`src/rtl/audio_i2s_tx_pkg.sv`:
```
`default_nettype none
// +------------------------------------------------------------------+
// | audio_i2s_tx_pkg                                                 |
// | Shared audio constants and the unsigned-to-signed sample helper. |
// | Revision: 1.0                                                    |
// +------------------------------------------------------------------+
package audio_i2s_tx_pkg;

    localparam int              c_SAMPLE_W      = 8;
    localparam logic [7:0]      c_MIDSCALE      = 8'h80;
    localparam int              c_DEF_SLOT_BITS = 16;

    typedef logic [c_SAMPLE_W-1:0] sample_t;

    // Offset-binary to two's complement: inverting the MSB subtracts midscale.
    function automatic sample_t to_signed_sample(input sample_t s);
        return {~s[c_SAMPLE_W-1], s[c_SAMPLE_W-2:0]};
    endfunction

endpackage : audio_i2s_tx_pkg
`default_nettype wire

```
`src/rtl/audio_bclk_divider.sv`:
```
`default_nettype none
// +------------------------------------------------------------------+
// | audio_bclk_divider                                               |
// | Divides the system clock into BCLK and flags the falling edge.   |
// | Revision: 1.0                                                    |
// +------------------------------------------------------------------+
module audio_bclk_divider #(
    parameter int CLK_DIV = 2
) (
    input  logic i_clk,
    input  logic i_rst_n,
    output logic o_bclk,
    output logic o_fall
);

    localparam int                 c_CNT_W    = (CLK_DIV > 1) ? $clog2(CLK_DIV) : 1;
    localparam logic [c_CNT_W-1:0] c_CNT_LAST = c_CNT_W'(CLK_DIV - 1);

    logic [c_CNT_W-1:0] r_cnt;
    logic               r_bclk;
    logic               w_term;

    assign w_term = (r_cnt == c_CNT_LAST);

    always_ff @(posedge i_clk) begin
        if (!i_rst_n) begin
            r_cnt  <= '0;
            r_bclk <= 1'b0;
        end else if (w_term) begin
            r_cnt  <= '0;
            r_bclk <= ~r_bclk;
        end else begin
            r_cnt  <= r_cnt + 1'b1;
        end
    end

    // High during the cycle whose closing edge drives BCLK 1->0, so the
    // consumer can update its outputs on that same edge.
    assign o_fall = w_term & r_bclk;
    assign o_bclk = r_bclk;

endmodule : audio_bclk_divider
`default_nettype wire

```
`src/rtl/audio_i2s_tx.sv`:
```
`default_nettype none
// +------------------------------------------------------------------+
// | audio_i2s_tx                                                     |
// | 8-bit mixer sample to I2S serialiser, same slot on L and R.      |
// | Optional: AUDIO_I2S_UNDERRUN_CNT_EN adds a saturating counter.   |
// | Revision: 1.0                                                    |
// +------------------------------------------------------------------+
module audio_i2s_tx
    import audio_i2s_tx_pkg::*;
#(
    parameter int CLK_DIV   = 2,
    parameter int SLOT_BITS = c_DEF_SLOT_BITS
) (
    input  logic                  i_clk,
    input  logic                  i_rst_n,
    input  logic [c_SAMPLE_W-1:0] i_sample,
    input  logic                  i_sample_stb,
    output logic                  o_bclk,
    output logic                  o_lrclk,
    output logic                  o_sdata,
    output logic                  o_sample_req,
    output logic                  o_underrun,
    output logic                  o_overrun
`ifdef AUDIO_I2S_UNDERRUN_CNT_EN
    ,
    output logic [7:0]            o_underrun_count
`endif
);

    localparam int               c_FRAME_BITS = 2 * SLOT_BITS;
    localparam int               c_K_W        = $clog2(c_FRAME_BITS);
    localparam int               c_PAD_W      = SLOT_BITS - c_SAMPLE_W;
    localparam logic [c_K_W-1:0] c_K_LAST     = c_K_W'(c_FRAME_BITS - 1);
    localparam logic [c_K_W-1:0] c_K_LR_ON    = c_K_W'(SLOT_BITS - 1);
    localparam logic [c_K_W-1:0] c_K_RIGHT    = c_K_W'(SLOT_BITS);

    logic                  w_fall;
    logic [c_K_W-1:0]      r_k;
    logic [c_K_W-1:0]      w_k_next;
    logic                  w_load;
    logic                  w_lrclk_next;
    logic                  w_underrun;
    sample_t               w_load_sample;
    logic [SLOT_BITS-1:0]  w_load_word;

    logic [SLOT_BITS-1:0]  r_word;
    logic [SLOT_BITS-2:0]  r_shift;
    sample_t               r_hold;
    logic                  r_fresh;
    logic                  r_lrclk;
    logic                  r_sdata;
    logic                  r_req;
    logic                  r_underrun;
    logic                  r_overrun;

    audio_bclk_divider #(
        .CLK_DIV (CLK_DIV)
    ) u_bclk_div (
        .i_clk   (i_clk),
        .i_rst_n (i_rst_n),
        .o_bclk  (o_bclk),
        .o_fall  (w_fall)
    );

    assign w_k_next      = (r_k == c_K_LAST) ? '0 : r_k + 1'b1;
    assign w_load        = w_fall && (w_k_next == '0);
    // Word select switches one bit ahead of the slot it announces.
    assign w_lrclk_next  = (w_k_next >= c_K_LR_ON) && (w_k_next != c_K_LAST);
    // A strobe landing on the load edge goes straight into the frame.
    assign w_load_sample = i_sample_stb ? i_sample : r_hold;
    assign w_load_word   = {to_signed_sample(w_load_sample), {c_PAD_W{1'b0}}};
    assign w_underrun    = w_load & ~r_fresh & ~i_sample_stb;

    always_ff @(posedge i_clk) begin
        if (!i_rst_n) begin
            r_k        <= c_K_LAST;
            r_lrclk    <= 1'b0;
            r_sdata    <= 1'b0;
            r_word     <= '0;
            r_shift    <= '0;
            r_hold     <= c_MIDSCALE;
            r_fresh    <= 1'b0;
            r_req      <= 1'b0;
            r_underrun <= 1'b0;
            r_overrun  <= 1'b0;
        end else begin
            r_req      <= 1'b0;
            r_underrun <= 1'b0;
            r_overrun  <= 1'b0;

            if (w_fall) begin
                r_k     <= w_k_next;
                r_lrclk <= w_lrclk_next;
                if (w_load) begin
                    r_word     <= w_load_word;
                    r_sdata    <= w_load_word[SLOT_BITS-1];
                    r_shift    <= w_load_word[SLOT_BITS-2:0];
                    r_req      <= 1'b1;
                    r_underrun <= w_underrun;
                end else if (w_k_next == c_K_RIGHT) begin
                    r_sdata    <= r_word[SLOT_BITS-1];
                    r_shift    <= r_word[SLOT_BITS-2:0];
                end else begin
                    r_sdata    <= r_shift[SLOT_BITS-2];
                    r_shift    <= {r_shift[SLOT_BITS-3:0], 1'b0};
                end
            end

            if (i_sample_stb) begin
                r_hold    <= i_sample;
                r_fresh   <= ~w_load;
                r_overrun <= r_fresh & ~w_load;
            end else if (w_load) begin
                r_fresh   <= 1'b0;
            end
        end
    end

    assign o_lrclk      = r_lrclk;
    assign o_sdata      = r_sdata;
    assign o_sample_req = r_req;
    assign o_underrun   = r_underrun;
    assign o_overrun    = r_overrun;

`ifdef AUDIO_I2S_UNDERRUN_CNT_EN
    logic [7:0] r_urun_cnt;

    always_ff @(posedge i_clk) begin
        if (!i_rst_n) begin
            r_urun_cnt <= '0;
        end else if (w_underrun && (r_urun_cnt != 8'hFF)) begin
            r_urun_cnt <= r_urun_cnt + 8'd1;
        end
    end

    assign o_underrun_count = r_urun_cnt;
`endif

endmodule : audio_i2s_tx
`default_nettype wire

```
`config.mk`:
```
export PLATFORM = asap7
export DESIGN_NAME = audio_i2s_tx
export DESIGN_NICKNAME = d
export VERILOG_FILES = /design/src/rtl/audio_i2s_tx_pkg.sv /design/src/rtl/audio_bclk_divider.sv /design/src/rtl/audio_i2s_tx.sv
export SDC_FILE = /design/constraint.sdc
export NUM_CORES = 1
export LEC_CHECK = 0
export BUFFER_PORTS_ARGS = -buffer_cell BUFx2_ASAP7_75t_R
export CAP_MARGIN = 25
export CORE_MARGIN = 1
export CORE_UTILIZATION = 61
export CORNER = BC
export DETAILED_ROUTE_END_ITERATION = 10
export PLACE_DENSITY = 0.84
export SETUP_SLACK_MARGIN = 40.0
export SKIP_CTS_REPAIR_TIMING = 1
export SYNTH_ARGS = -nofsm -noshare
export SYNTH_HDL_FRONTEND = slang
export SYNTH_HIERARCHICAL = 1
export SYNTH_MINIMUM_KEEP_SIZE = 0
export SYNTH_SLANG_ARGS = --single-unit
export TNS_END_PERCENT = 20
```
`constraint.sdc`:
```
# times in ps, capacitances in fF
create_clock -name i_clk -period 420 [get_ports i_clk]
set_input_delay 63 -clock i_clk [delete_from_list [all_inputs] [get_ports i_clk]]
set_output_delay 63 -clock i_clk [all_outputs]
set_load 1 [all_outputs]
```
# Word-level counts from Yosys, hierarchy flattened
# Cells that the tools add are included.
[word_totals] latch_bits=0 mem_bits_ro=0 ramBits=0 regBits=44 memories=0 out_inout_bits=6 input_bits=11
[classes] n_mux=9 reduce_logical=9 eq_ne=3 multipliers=0 magnitude_cmp=1 div=0 bitwise=10 shift=0 add_sub_neg=2
[op_table] cell="$mux W15" n=2
[op_table] cell="$eq A5 B5 Y1 const B" n=2
[op_table] cell="$mux W8" n=1
[op_table] cell="$not A1 Y1" n=6
[op_table] cell="$reduce_and A2 Y1" n=3
[op_table] cell="$add A5 B1 Y5 const B" n=1
[op_table] cell="$ge A5 B4 Y1 const B" n=1
[op_table] cell="$logic_not A5 Y1" n=1
[op_table] cell="$mux W1" n=5
[op_table] cell="$mux W5" n=1
[op_table] cell="$ne A5 B5 Y1 const B" n=1
[op_table] cell="$and A1 B1 Y1" n=4
[op_table] cell="$reduce_and A3 Y1" n=1
[op_table] cell="$logic_and A1 B1 Y1" n=2
[op_table] cell="$reduce_bool A2 Y1" n=1
[op_table] cell="$reduce_or A2 Y1" n=1
[op_table] cell="$add A1 B1 Y1 const B" n=1

# Depth between registers and ports, before layout
# Gate-level depths: netlist of run 1.
[logic_depth] ltp_word=6 depth_mapped=6 ltp_nobuf=5

# Cells and area by module
# The synthesis of run 1 kept the hierarchy.
[modules_own_cells] mod="audio_i2s_tx" area_each_um2=22.541 cells_per_inst=164 instances=1
[modules_own_cells] mod="audio_bclk_divider" area_each_um2=1.123 cells_per_inst=7 instances=1

# Least setup slack after synthesis of run 1
# No wires, ideal clock.
[synth_path] path_kind="register to register" startpoint="reg u_bclk_div.r_bclk (netlist: u_bclk_div/o_bclk)" endpoint="reg r_word[9]" required_ps=409.9 slack_ps=233.9 t_arrival_ps=176.0 stages_incl_launch_ff=7 setup_ps=10.1 n_path_buf=1 cell_sequence="DFFHQNx1 -> NOR2x1 -> INVx2 -> OR4x2 -> BUFx6f -> OR2x2 -> OA211x2"
[synth_via] elab_chain_len=3
[synth_rtl] element="start: declaration" line_no="audio_bclk_divider.sv:20" text="logic r_bclk;"
[synth_rtl] element="start signal: assignment" line_no="audio_bclk_divider.sv:31" text="r_bclk <= ~r_bclk;"
[synth_rtl] element="$and A1 B1 Y1 *" line_no="audio_bclk_divider.sv:39" text="assign o_fall = w_term & r_bclk;"
[synth_rtl] element="named net w_fall" line_no="audio_i2s_tx.sv:37" text="logic w_fall;"
[synth_rtl] element="$logic_and A1 B1 Y1" line_no="audio_i2s_tx.sv:66" text="assign w_load = w_fall && (w_k_next == '0);"
[synth_rtl] element="$reduce_and A2 Y1 (no line) *"
[synth_rtl] element="end signal: assignment" line_no="audio_i2s_tx.sv:95" text="r_word <= w_load_word;"
[synth_rtl] element="end: declaration" line_no="audio_i2s_tx.sv:46" text="logic [SLOT_BITS-1:0] r_word;"
# The timed path passes the listed nets; every way through them passes the cells marked *.
# A chain may end at the register's enable or synchronous reset.

# Worst setup path in the final report of run 1
[layout_path] startpoint="reg u_bclk_div.r_bclk (netlist: u_bclk_div/o_bclk)" endpoint="reg r_shift[9]"
[layout_via] elab_chain_len=3
[layout_rtl] element="$and A1 B1 Y1 *" line_no="audio_bclk_divider.sv:39"
[layout_rtl] element="named net w_fall" line_no="audio_i2s_tx.sv:37"
[layout_rtl] element="$logic_and A1 B1 Y1" line_no="audio_i2s_tx.sv:66"
[layout_rtl] element="$mux W15" line_no="audio_i2s_tx.sv:94" text="if (w_load) begin"
[layout_rtl] element="end signal: assignment" line_no="audio_i2s_tx.sv:97" text="r_shift <= w_load_word[SLOT_BITS-2:0];"
[layout_rtl] element="end signal: assignment" line_no="audio_i2s_tx.sv:102" text="r_shift <= r_word[SLOT_BITS-2:0];"
[layout_rtl] element="end signal: assignment" line_no="audio_i2s_tx.sv:105" text="r_shift <= {r_shift[SLOT_BITS-3:0], 1'b0};"
[layout_rtl] element="end: declaration" line_no="audio_i2s_tx.sv:47" text="logic [SLOT_BITS-2:0] r_shift;"
# Marked as above.

==> results.json, run 1 <==
{
  "critPathCaptureType": "flip-flop",
  "cts_max_level": 2,
  "m3_usage_pct": 13.5,
  "worstPathRequired_ps": 457,
  "worstSetupPathType": "flip-flop to flip-flop",
  "crit_start": "u_bclk_div/o_bclk",
  "die_y_um": 8.23,
  "slew_viol_final": 0,
  "p_per_area_nw_per_um2": 9970,
  "via_per_inst": 6.75,
  "reg2regPathDepth": 5,
  "hold_class": "flip-flop to flip-flop",
  "dp_hpwl_um": 257,
  "grt_pass1_vias": 1412,
  "synth_top_cells_by_area": "DFFHQNx1, OA211x2, NAND2x1",
  "tns_ps": 0,
  "ys.warnings.count": 33,
  "clk_pin_slew_worst_paths_ps": 24,
  "r2r-end": "r_shift[9]",
  "hp-start": "r_fresh",
  "setup_viol": 0,
  "syn_nets": 182,
  "status": "finished, final reports clean",
  "finalHoldViolCount": 0,
  "synth_common_cells": "DFFHQNx1, OA211x2, INVx1",
  "min_period_over_period_pct": 53.3,
  "hold_depth": 1,
  "drive_above_1_share_pct": 41.3,
  "slew_headroom_pct": 75.1,
  "async_reset_ff_share_pct": 0,
  "cts.root.buffer_cell": "BUFx2",
  "cap_violations": 0,
  "syn_avg_cell_area_sq_um": 0.138,
  "clock-sinks": 36,
  "ir_worst_vdd_v": 0.00280,
  "worst_slew_pin_slew_ps": 79.8,
  "routed_wl_um": 353,
  "place_congestion": 0.504,
  "busiest_layer": "M2",
  "nNetsFinal": 194,
  "place_inst": 220,
  "max_freq_ghz": 4.47,
  "synth_top_cell_area_share_pct": 44.4,
  "synth_ff_type": "DFFHQNx1",
  "clock_latency_ps": 38,
  "drtIter0Drc": 45,
  "drc": 0,
  "synth_cell_types": 28,
  "ant_nets": 0,
  "wl_per_cell_um": 1.55,
  "pin_count": 17,
  "leakage_uw": 0.0162,
  "startpoint_type": "flip-flop",
  "die_area_sq_um": 67.7,
  "grt_start_max_net_pins": 34,
  "synth_area_sq_um": 23.7,
  "rows": 22,
  "synth-seq-cells": 36,
  "core_sq_um": 36.6,
  "grt_use_m4_pct": 2.89,
  "r2r-start": "u_bclk_div/o_bclk",
  "numCtsBuffers": 5,
  "yosys.area.top_type": "DFFHQNx1",
  "grt_usage_pct": 6.87,
  "crit_arrival_ps": 261,
  "rsz0062_at_grt": "no",
  "io_buffer_count": 16,
  "vias": 1539,
  "die_width_um": 8.23,
  "cts_buffer_depth": 2,
  "gr-total-overflow": 0,
  "cts_tree": "done",
  "clock-skew-final_ps": 3.19,
  "power.total_uw": 257,
  "worstPathMaxFanout": 19,
  "regToRegSetupSlack_ps": 196,
  "grt_pass1_wl_um": 605,
  "min_to": "o_underrun",
  "dr.pass1.iters": 4,
  "syn_inst": 171,
  "yosysSeqAreaShare_pct": 44.4,
  "initial_utilization_pct": 64.7,
  "fin_cells": 228,
  "m2_usage_pct": 14.8,
  "num_antenna_cells": 0,
  "finalCriticalPeriod_ps": 224,
  "syn2layout_area_growth_pct": 8.87,
  "yosys.cell_count.top_type": "DFFHQNx1"
}
-- kinds of logic (layout without fill, tap and decap cells) --
| kind of cell | count (synthesis) | count (layout) | share of synthesized area, % |
|---|---|---|---|
| buffers and inverters | 30 | 43 | 7.76 |
| xor gates and xnor gates | 3 | 3 | 2.09 |
| DFF | 36 | 36 | 44.4 |
| and+or+nand+nor | 54 | 54 | 21.9 |
| AOI/OAI and AO/OA | 48 | 48 | 23.8 |
-- how the worst max path moves through the flow --
stage                             end  slack [ps]  depth (start not counted)
after floorplan             r_word[9]         234                          6
after global placement    r_shift[14]         198                          5
after detailed placement   r_shift[9]         193                          5
after CTS                  r_shift[9]         197                          5
after global routing       r_shift[9]         189                          5
final                      r_shift[9]         196                          5
-- layout make-up --
cell class	count	area, sq um
clock buffers	8	0.627
well taps	44	1.28
flip-flops and latches	36	10.5
multi-input cells	105	11.3
inverters	19	0.860
repair buffers	16	1.17
fillers	169	10.8
-- where the power goes --
group | internal, uW | switching [uW] | total [uW]
Clock | 27.8 | 41.2 | 69.0
Combinational | 22.2 | 20.6 | 42.8
Sequential | 139 | 6.08 | 145
-- cells in the final DEF, fill, tap and decap left out, types with 4 or more instances in the layout --
master and count:
INVx1 17, DFFHQNx1 36, OA21x2 5, AO21x1 14, AND2x2 8, OR4x2 4, NOR2x1 9, NAND2x1 15
AOI211x1 5, BUFx2 23, OR2x2 4, AND4x1 5, OA211x2 20
-- per-layer routing --
| metal | part of all wire [%] | wire length (um) | vias up |
|---|---|---|---|
| M1 | - | - | 610 |
| M2 | 39 | 137 | 809 |
| M3 | 48 | 170 | 102 |
| M4 | 9.6 | 34 | 18 |
| M5 | 2.8 | 10 | 0 |
| M6 | 0 | 0 | 0 |
| M7 | 0 | 0 | - |
-- flip-flops by register name (all words and copies together) (netlist names), 5 cells and up --
name,count
r_hold,8
r_k,5
r_shift,7
r_word,8
-- metrics by stage --
step	worst slack [ps]	instance area [sq um]	hold WS (ps)	utilization, %
3_5_place_dp	193	25.1	37.4	68.7
3_3_place_gp	198	25.1	36.1	68.7
5_1_grt	189	25.8	40.0	70.5
6_report	196	25.8	37.8	70.5
2_1_floorplan	234	23.7	35.2	-
4_1_cts	197	25.8	38.2	70.5
-- worst max-delay path, cell delays in order, from the launching register on --
cell	delay (ps)
DFFHQNx1	49
NOR2x1	25
INVx2	33
OR4x2	55
OA211x2	37
OA211x2	22
Note: power is estimated with default switching activity, not from simulation.
==> run 2, diff against run 1 <==
- ABC_AREA: unset -> 1
- CORE_UTILIZATION: 61 -> 59
- PLACE_DENSITY: 0.84 -> 0.82
- clock period: 420 -> 210 ps (I/O delays scaled with it)
==> run 2 against run 1 <==
Against the previous run: first-iteration DRC count fell by 80%; sequential power up 95%; design area up 13%; routed wire length grew 16%; via count rose by 6.3%; register-to-register slack worse by 150 ps; critical endpoint is now r_shift[8]; largest cell class unchanged.
==> results.json, run 2 <==
{
  "status": "finished, final reports clean",
  "yosys.cell_count.top_type": "DFFHQNx1",
  "yosys.area.top_type": "DFFHQNx1",
  "dp_hpwl_um": 305,
  "leakage_uw": 0.0173,
  "dr.pass1.iters": 2,
  "wl_per_cell_um": 1.60,
  "mostFrequentLayoutCell": "DFFHQNx1",
  "async_reset_ff_share_pct": 0,
  "synth_ff_type": "DFFHQNx1",
  "io_buffer_count": 16,
  "cpPeakStageDelay_ps": 56,
  "initial_utilization_pct": 60.8,
  "core_sq_um": 42.7,
  "pwr-share-clk_pct": 33.6,
  "clock_latency_ps": 38,
  "worstPathMaxFanout": 8,
  "routed_wl_um": 409,
  "synth_cell_types": 25,
  "via_per_inst": 6.42,
  "syn_inst": 186,
  "die_width_um": 8.63,
  "grt_usage_pct": 7.45,
  "rsz0062_at_grt": "yes",
  "worst_slew_pin_slew_ps": 106,
  "p_per_area_nw_per_um2": 19900,
  "seqPwrFrac_pct": 48.7,
  "cts.root.buffer_cell": "BUFx2",
  "pin_count": 17,
  "place_area_sq_um": 28.0,
  "min_period_over_period_pct": 79.8,
  "startpoint_type": "flip-flop",
  "drive_above_1_share_pct": 29.5,
  "clk_pin_slew_worst_paths_ps": 24,
  "synth-seq-cells": 36,
  "clock-skew-final_ps": 3.27,
  "yosysSeqAreaShare_pct": 40.4,
  "die_y_um": 8.63,
  "design_area_sq_um": 29.2,
  "rows": 24,
  "numCtsBuffers": 5,
  "worstSetupPathType": "flip-flop to flip-flop",
  "grt_pass1_wl_um": 713,
  "switchingPower_uw": 163,
  "max_freq_ghz": 5.96,
  "worst_path_max_delay_cell": "DFFHQNx1",
  "syn_avg_cell_area_sq_um": 0.140,
  "cts_max_level": 2,
  "slew_headroom_pct": 66.7,
  "place_congestion": 0.499,
  "cts_buffer_depth": 2,
  "clock-sinks": 36,
  "die_area_sq_um": 74.5,
  "cap_violations": 0,
  "ir_worst_vdd_v": 0.00482,
  "synth_common_cells": "DFFHQNx1, AOI21x1, AO21x1",
  "syn_nets": 197,
  "tns_ps": 0,
  "largest_registers": "r_hold: 8 flops, r_word: 8 flops, r_shift: 7 flops",
  "vias": 1636,
  "ys.warnings.count": 33,
  "crit_arrival_ps": 197,
  "num_antenna_cells": 0,
  "drtIter0Drc": 9,
  "grt_start_max_net_pins": 19,
  "grt_pass1_vias": 1607,
  "setup_viol": 0,
  "critPathTopFamily": "flip-flops",
  "nNetsFinal": 217,
  "slew_viol_final": 0,
  "cts_tree": "done",
  "synth_top_cells_by_area": "DFFHQNx1, AOI21x1, AO21x1",
  "drc": 0,
  "p_sw_share_pct": 28.0,
  "synth_top_cell_area_share_pct": 40.4,
  "ant_nets": 0,
  "finalHoldViolCount": 0,
  "finalCriticalPeriod_ps": 168,
  "crit_chain": "INVx2 -> NAND2x2 -> INVx4 -> AND3x1 -> NOR2x1 -> AOI21x1",
  "combPwrFrac_pct": 17.7,
  "crit_buf_inv": 2,
  "gr-total-overflow": 0,
  "cell_internal_pwr_uw": 419,
  "final_cell_mix": "DFFHQNx1, AOI21x1, AO21x1",
  "synth_area_sq_um": 26.0,
  "worstPathRequired_ps": 240,
  "syn2layout_area_growth_pct": 12.4,
  "hold_class": "input pin to flip-flop",
  "critPathCaptureType": "flip-flop"
}
==> run 2: cell types whose count changed in the layout (fill, tap and decap cells not counted), moves of 5 or more <==
cell	delta
AOI21x1	+27
OA211x2	-20
OAI21x1	+11
AO21x1	+10
NOR3x1	+7
INVx1	-6
AOI211x1	-5
==> run 2: kinds of logic after synthesis <==
kind of cell              synth area share, %
buffers and inverters                    6.63
AOI/OAI and AO/OA                        27.2
DFF                                      40.4
and+or+nand+nor                          24.5
xor gates and xnor gates                 1.24
==> run 2: cell type report <==
class / count / area [sq um]
sequential: 36 / 10.5
tap: 48 / 1.40
clock buffer: 8 / 0.948
multi-input combinational: 126 / 13.8
timing repair buffer: 21 / 1.66
inverter: 16 / 0.831
fill: 202 / 13.5
==> run 2: worst paths after layout <==
check                                 from         end  slack, ps  cells after the start
worst min-delay path               i_rst_n      r_k[2]         13                      2
worst min register to register  r_word[13]  r_word[13]         38                      1
worst max-delay path                r_k[0]  r_shift[8]         42                      6
worst max register to register      r_k[0]  r_shift[8]         42                      6
==> run 2: layer usage <==
metal / routed length, um / global-route usage [%] / share of wire [%] / vias to the layer above
M1: - / - / - / 656
M2: 152 / 15.4 / 37 / 899
M3: 219 / 15.6 / 54 / 61
M4: 24 / 2.67 / 5.9 / 20
M5: 12 / 2.39 / 2.9 / 0
M6: 0 / 0 / 0 / 0
M7: 0 / 0 / 0 / -
==> run 2: power by group through the flow <==
| stage | combinational [uW] | sequential, uW | clock [uW] |
|---|---|---|---|
| 6_report | 103 | 283 | 195 |
| 5_1_grt | 108 | 284 | 204 |
| 4_1_cts | 100 | 284 | 196 |
| 3_5_place_dp | 99.9 | 294 | 0 |
| 3_3_place_gp | 98.2 | 294 | 0 |
| 2_1_floorplan | 91.5 | 293 | 0 |
==> run 2: worst register-to-register path, delay by kind of cell (launching register included) <==
kind | cells | stage delay [ps]
AO/OA/AOI/OAI | 1 | 11
flip-flops | 1 | 56
buffers and inverters | 2 | 40
AND/OR/NAND/NOR | 3 | 52
==> run 2: per-stage QoR <==
stage          power [uW]  worst slack, ps  cells  utilization, %  hold slack (ps)
5_1_grt               596             38.3    255            68.3             12.1
4_1_cts               579             32.3    253            67.7             12.5
3_5_place_dp          394             32.6    245            65.5             37.6
6_report              581             42.3    255            68.3             12.5
2_1_floorplan         384             41.6    186               -             32.2
3_3_place_gp          392             36.3    245            65.5             37.6
==> run 3, diff against run 2 <==
- ABC_AREA: 1 -> 0
- CORE_UTILIZATION: 59 -> 53
- PLACE_DENSITY: 0.82 -> 0.78
- clock period: 210 -> 149 ps (I/O delays scaled with it)
==> run 3 against run 2 <==
Against the previous run: the flow now finishes with violations (setup timing); final cell count grew 3.5%; core utilization increased by 0.088 points; worst setup slack worse by 62 ps; design area increased by 0.95%; largest cell class unchanged.
==> results.json, run 3 (same netlist as run 1, synthesis figures left out) <==
{
  "min_period_over_period_pct": 113,
  "status": "complete, but fails checks",
  "finalCriticalPeriod_ps": 169,
  "dr.pass1.iters": 2,
  "worstSetupPathType": "flip-flop to flip-flop",
  "slew_headroom_pct": 83.9,
  "utilization_pct": 68.4,
  "ir_worst_vdd_v": 0.00526,
  "die_area_sq_um": 75.4,
  "num_antenna_cells": 0,
  "layout_setup_ws_ps": -19.7,
  "wl_per_cell_um": 1.61,
  "cts_max_level": 2,
  "die_width_um": 8.68,
  "cpPeakStageDelay_ps": 46,
  "rows": 24,
  "clk_pin_slew_worst_paths_ps": 24,
  "drive_above_1_share_pct": 51.9,
  "setup_viol": 23,
  "die_y_um": 8.68,
  "tns_ps": -337,
  "pin_count": 17,
  "numCtsBuffers": 5,
  "violations": "setup timing",
  "leakage_uw": 0.0206,
  "hold_class": "input pin to flip-flop",
  "cts_tree": "done",
  "drc": 0,
  "p_per_area_nw_per_um2": 26100,
  "crit_chain": "OR3x1 -> OR4x2 -> BUFx6f -> OR2x2 -> OA211x2",
  "startpoint_type": "flip-flop",
  "dp_hpwl_um": 308,
  "rsz0062_at_grt": "yes",
  "place_congestion": 0.485,
  "cts.root.buffer_cell": "BUFx2",
  "largest_registers": "r_hold: 8 flops, r_word: 8 flops, r_shift: 7 flops",
  "gr-total-overflow": 0,
  "clock_latency_ps": 38,
  "grt_usage_pct": 6.99,
  "power.total_uw": 770,
  "cap_violations": 0,
  "whs_ps": 3.39,
  "grt_pass1_wl_um": 683,
  "cts_buffer_depth": 2,
  "via_per_inst": 6.19,
  "initial_utilization_pct": 55.0,
  "ant_nets": 0,
  "max_freq_ghz": 5.93,
  "mostFrequentLayoutCell": "DFFHQNx1",
  "clock-sinks": 36,
  "finalHoldViolCount": 0,
  "m3WireLength_um": 216,
  "pre_cts_slack_ps": -25.5,
  "core_sq_um": 43.0,
  "vias": 1634,
  "clock-skew-final_ps": 2.81,
  "worst_path_max_delay_cell": "DFFHQNx1",
  "worstPathMaxFanout": 4,
  "critPathCaptureType": "flip-flop",
  "drtIter0Drc": 69,
  "wl_m2_um": 159,
  "grt_pass1_vias": 1594,
  "grt_start_max_net_pins": 18,
  "io_buffer_count": 16,
  "worstPathRequired_ps": 186,
  "syn2layout_area_growth_pct": 24.5,
  "dr_wl_m4_um": 35,
  "nNetsFinal": 227,
  "worst_slew_pin_slew_ps": 51.4,
  "final_cell_mix": "DFFHQNx1, BUFx3, OA211x2",
  "routed_wl_um": 424,
  "slew_viol_final": 0,
  "crit_arrival_ps": 206
}
[run 3: changes by cell type in the layout (fill, tap and decap cells not counted), sizes merged, moves of 4 or more]
cell / delta
NOR3: -7
AOI21: -27
AO21: -10
OR2: +4
OA211: +20
NAND3: -4
AND4: +7
NOR2: -7
AOI211: +5
OR4: +4
BUF: +26
OAI21: -11
[run 3: area by class of cell]
type	count	area (sq um)
Inverter	19	0.875
Sequential cell	36	10.5
Timing Repair Buffer	48	4.34
Tap cell	48	1.40
Fill cell	188	13.6
Multi-Input combinational cell	106	11.7
Clock buffer	7	0.598
[run 3: critical path, delay by kind of cell, from the launching register on]
family | cells | cell delay [ps]
DFF | 1 | 46
AOI/OAI and AO/OA | 1 | 24
and+or+nand+nor | 3 | 80
buffers and inverters | 1 | 17
[run 3: metrics by stage]
stage	cell area (sq um)	instances
after global placement	27.6	249
after CTS	28.2	256
after global routing	29.5	264
after detailed placement	27.6	249
after floorplan	23.7	171
final	29.5	264
[run 3: path summary, 6_finish.rpt]
check / slack [ps] / endpoint / cells past startpoint / start
worst max-delay path: -20 / r_word[14] / 5 / r_k[1]
worst max register to register: -20 / r_word[14] / 5 / r_k[1]
worst min-delay path: 3 / r_k[3] / 2 / i_rst_n
worst min register to register: 38 / o_underrun / 1 / r_fresh
[run 3: routing by layer]
metal,share of wire [%],track usage (%)
M2,38,14.9
M3,51,14.3
M4,8.3,2.43
M5,3.1,2.38
M6,0,0
M7,0,0
[run 3: where the power goes]
part / internal [uW] / switching, uW / leakage, uW
Combinational: 95.4 / 73.1 / 0.0145
Clock: 77.5 / 118 / 0.000391
Sequential: 392 / 13.8 / 0.00566
Total: 564 / 205 / 0.0206
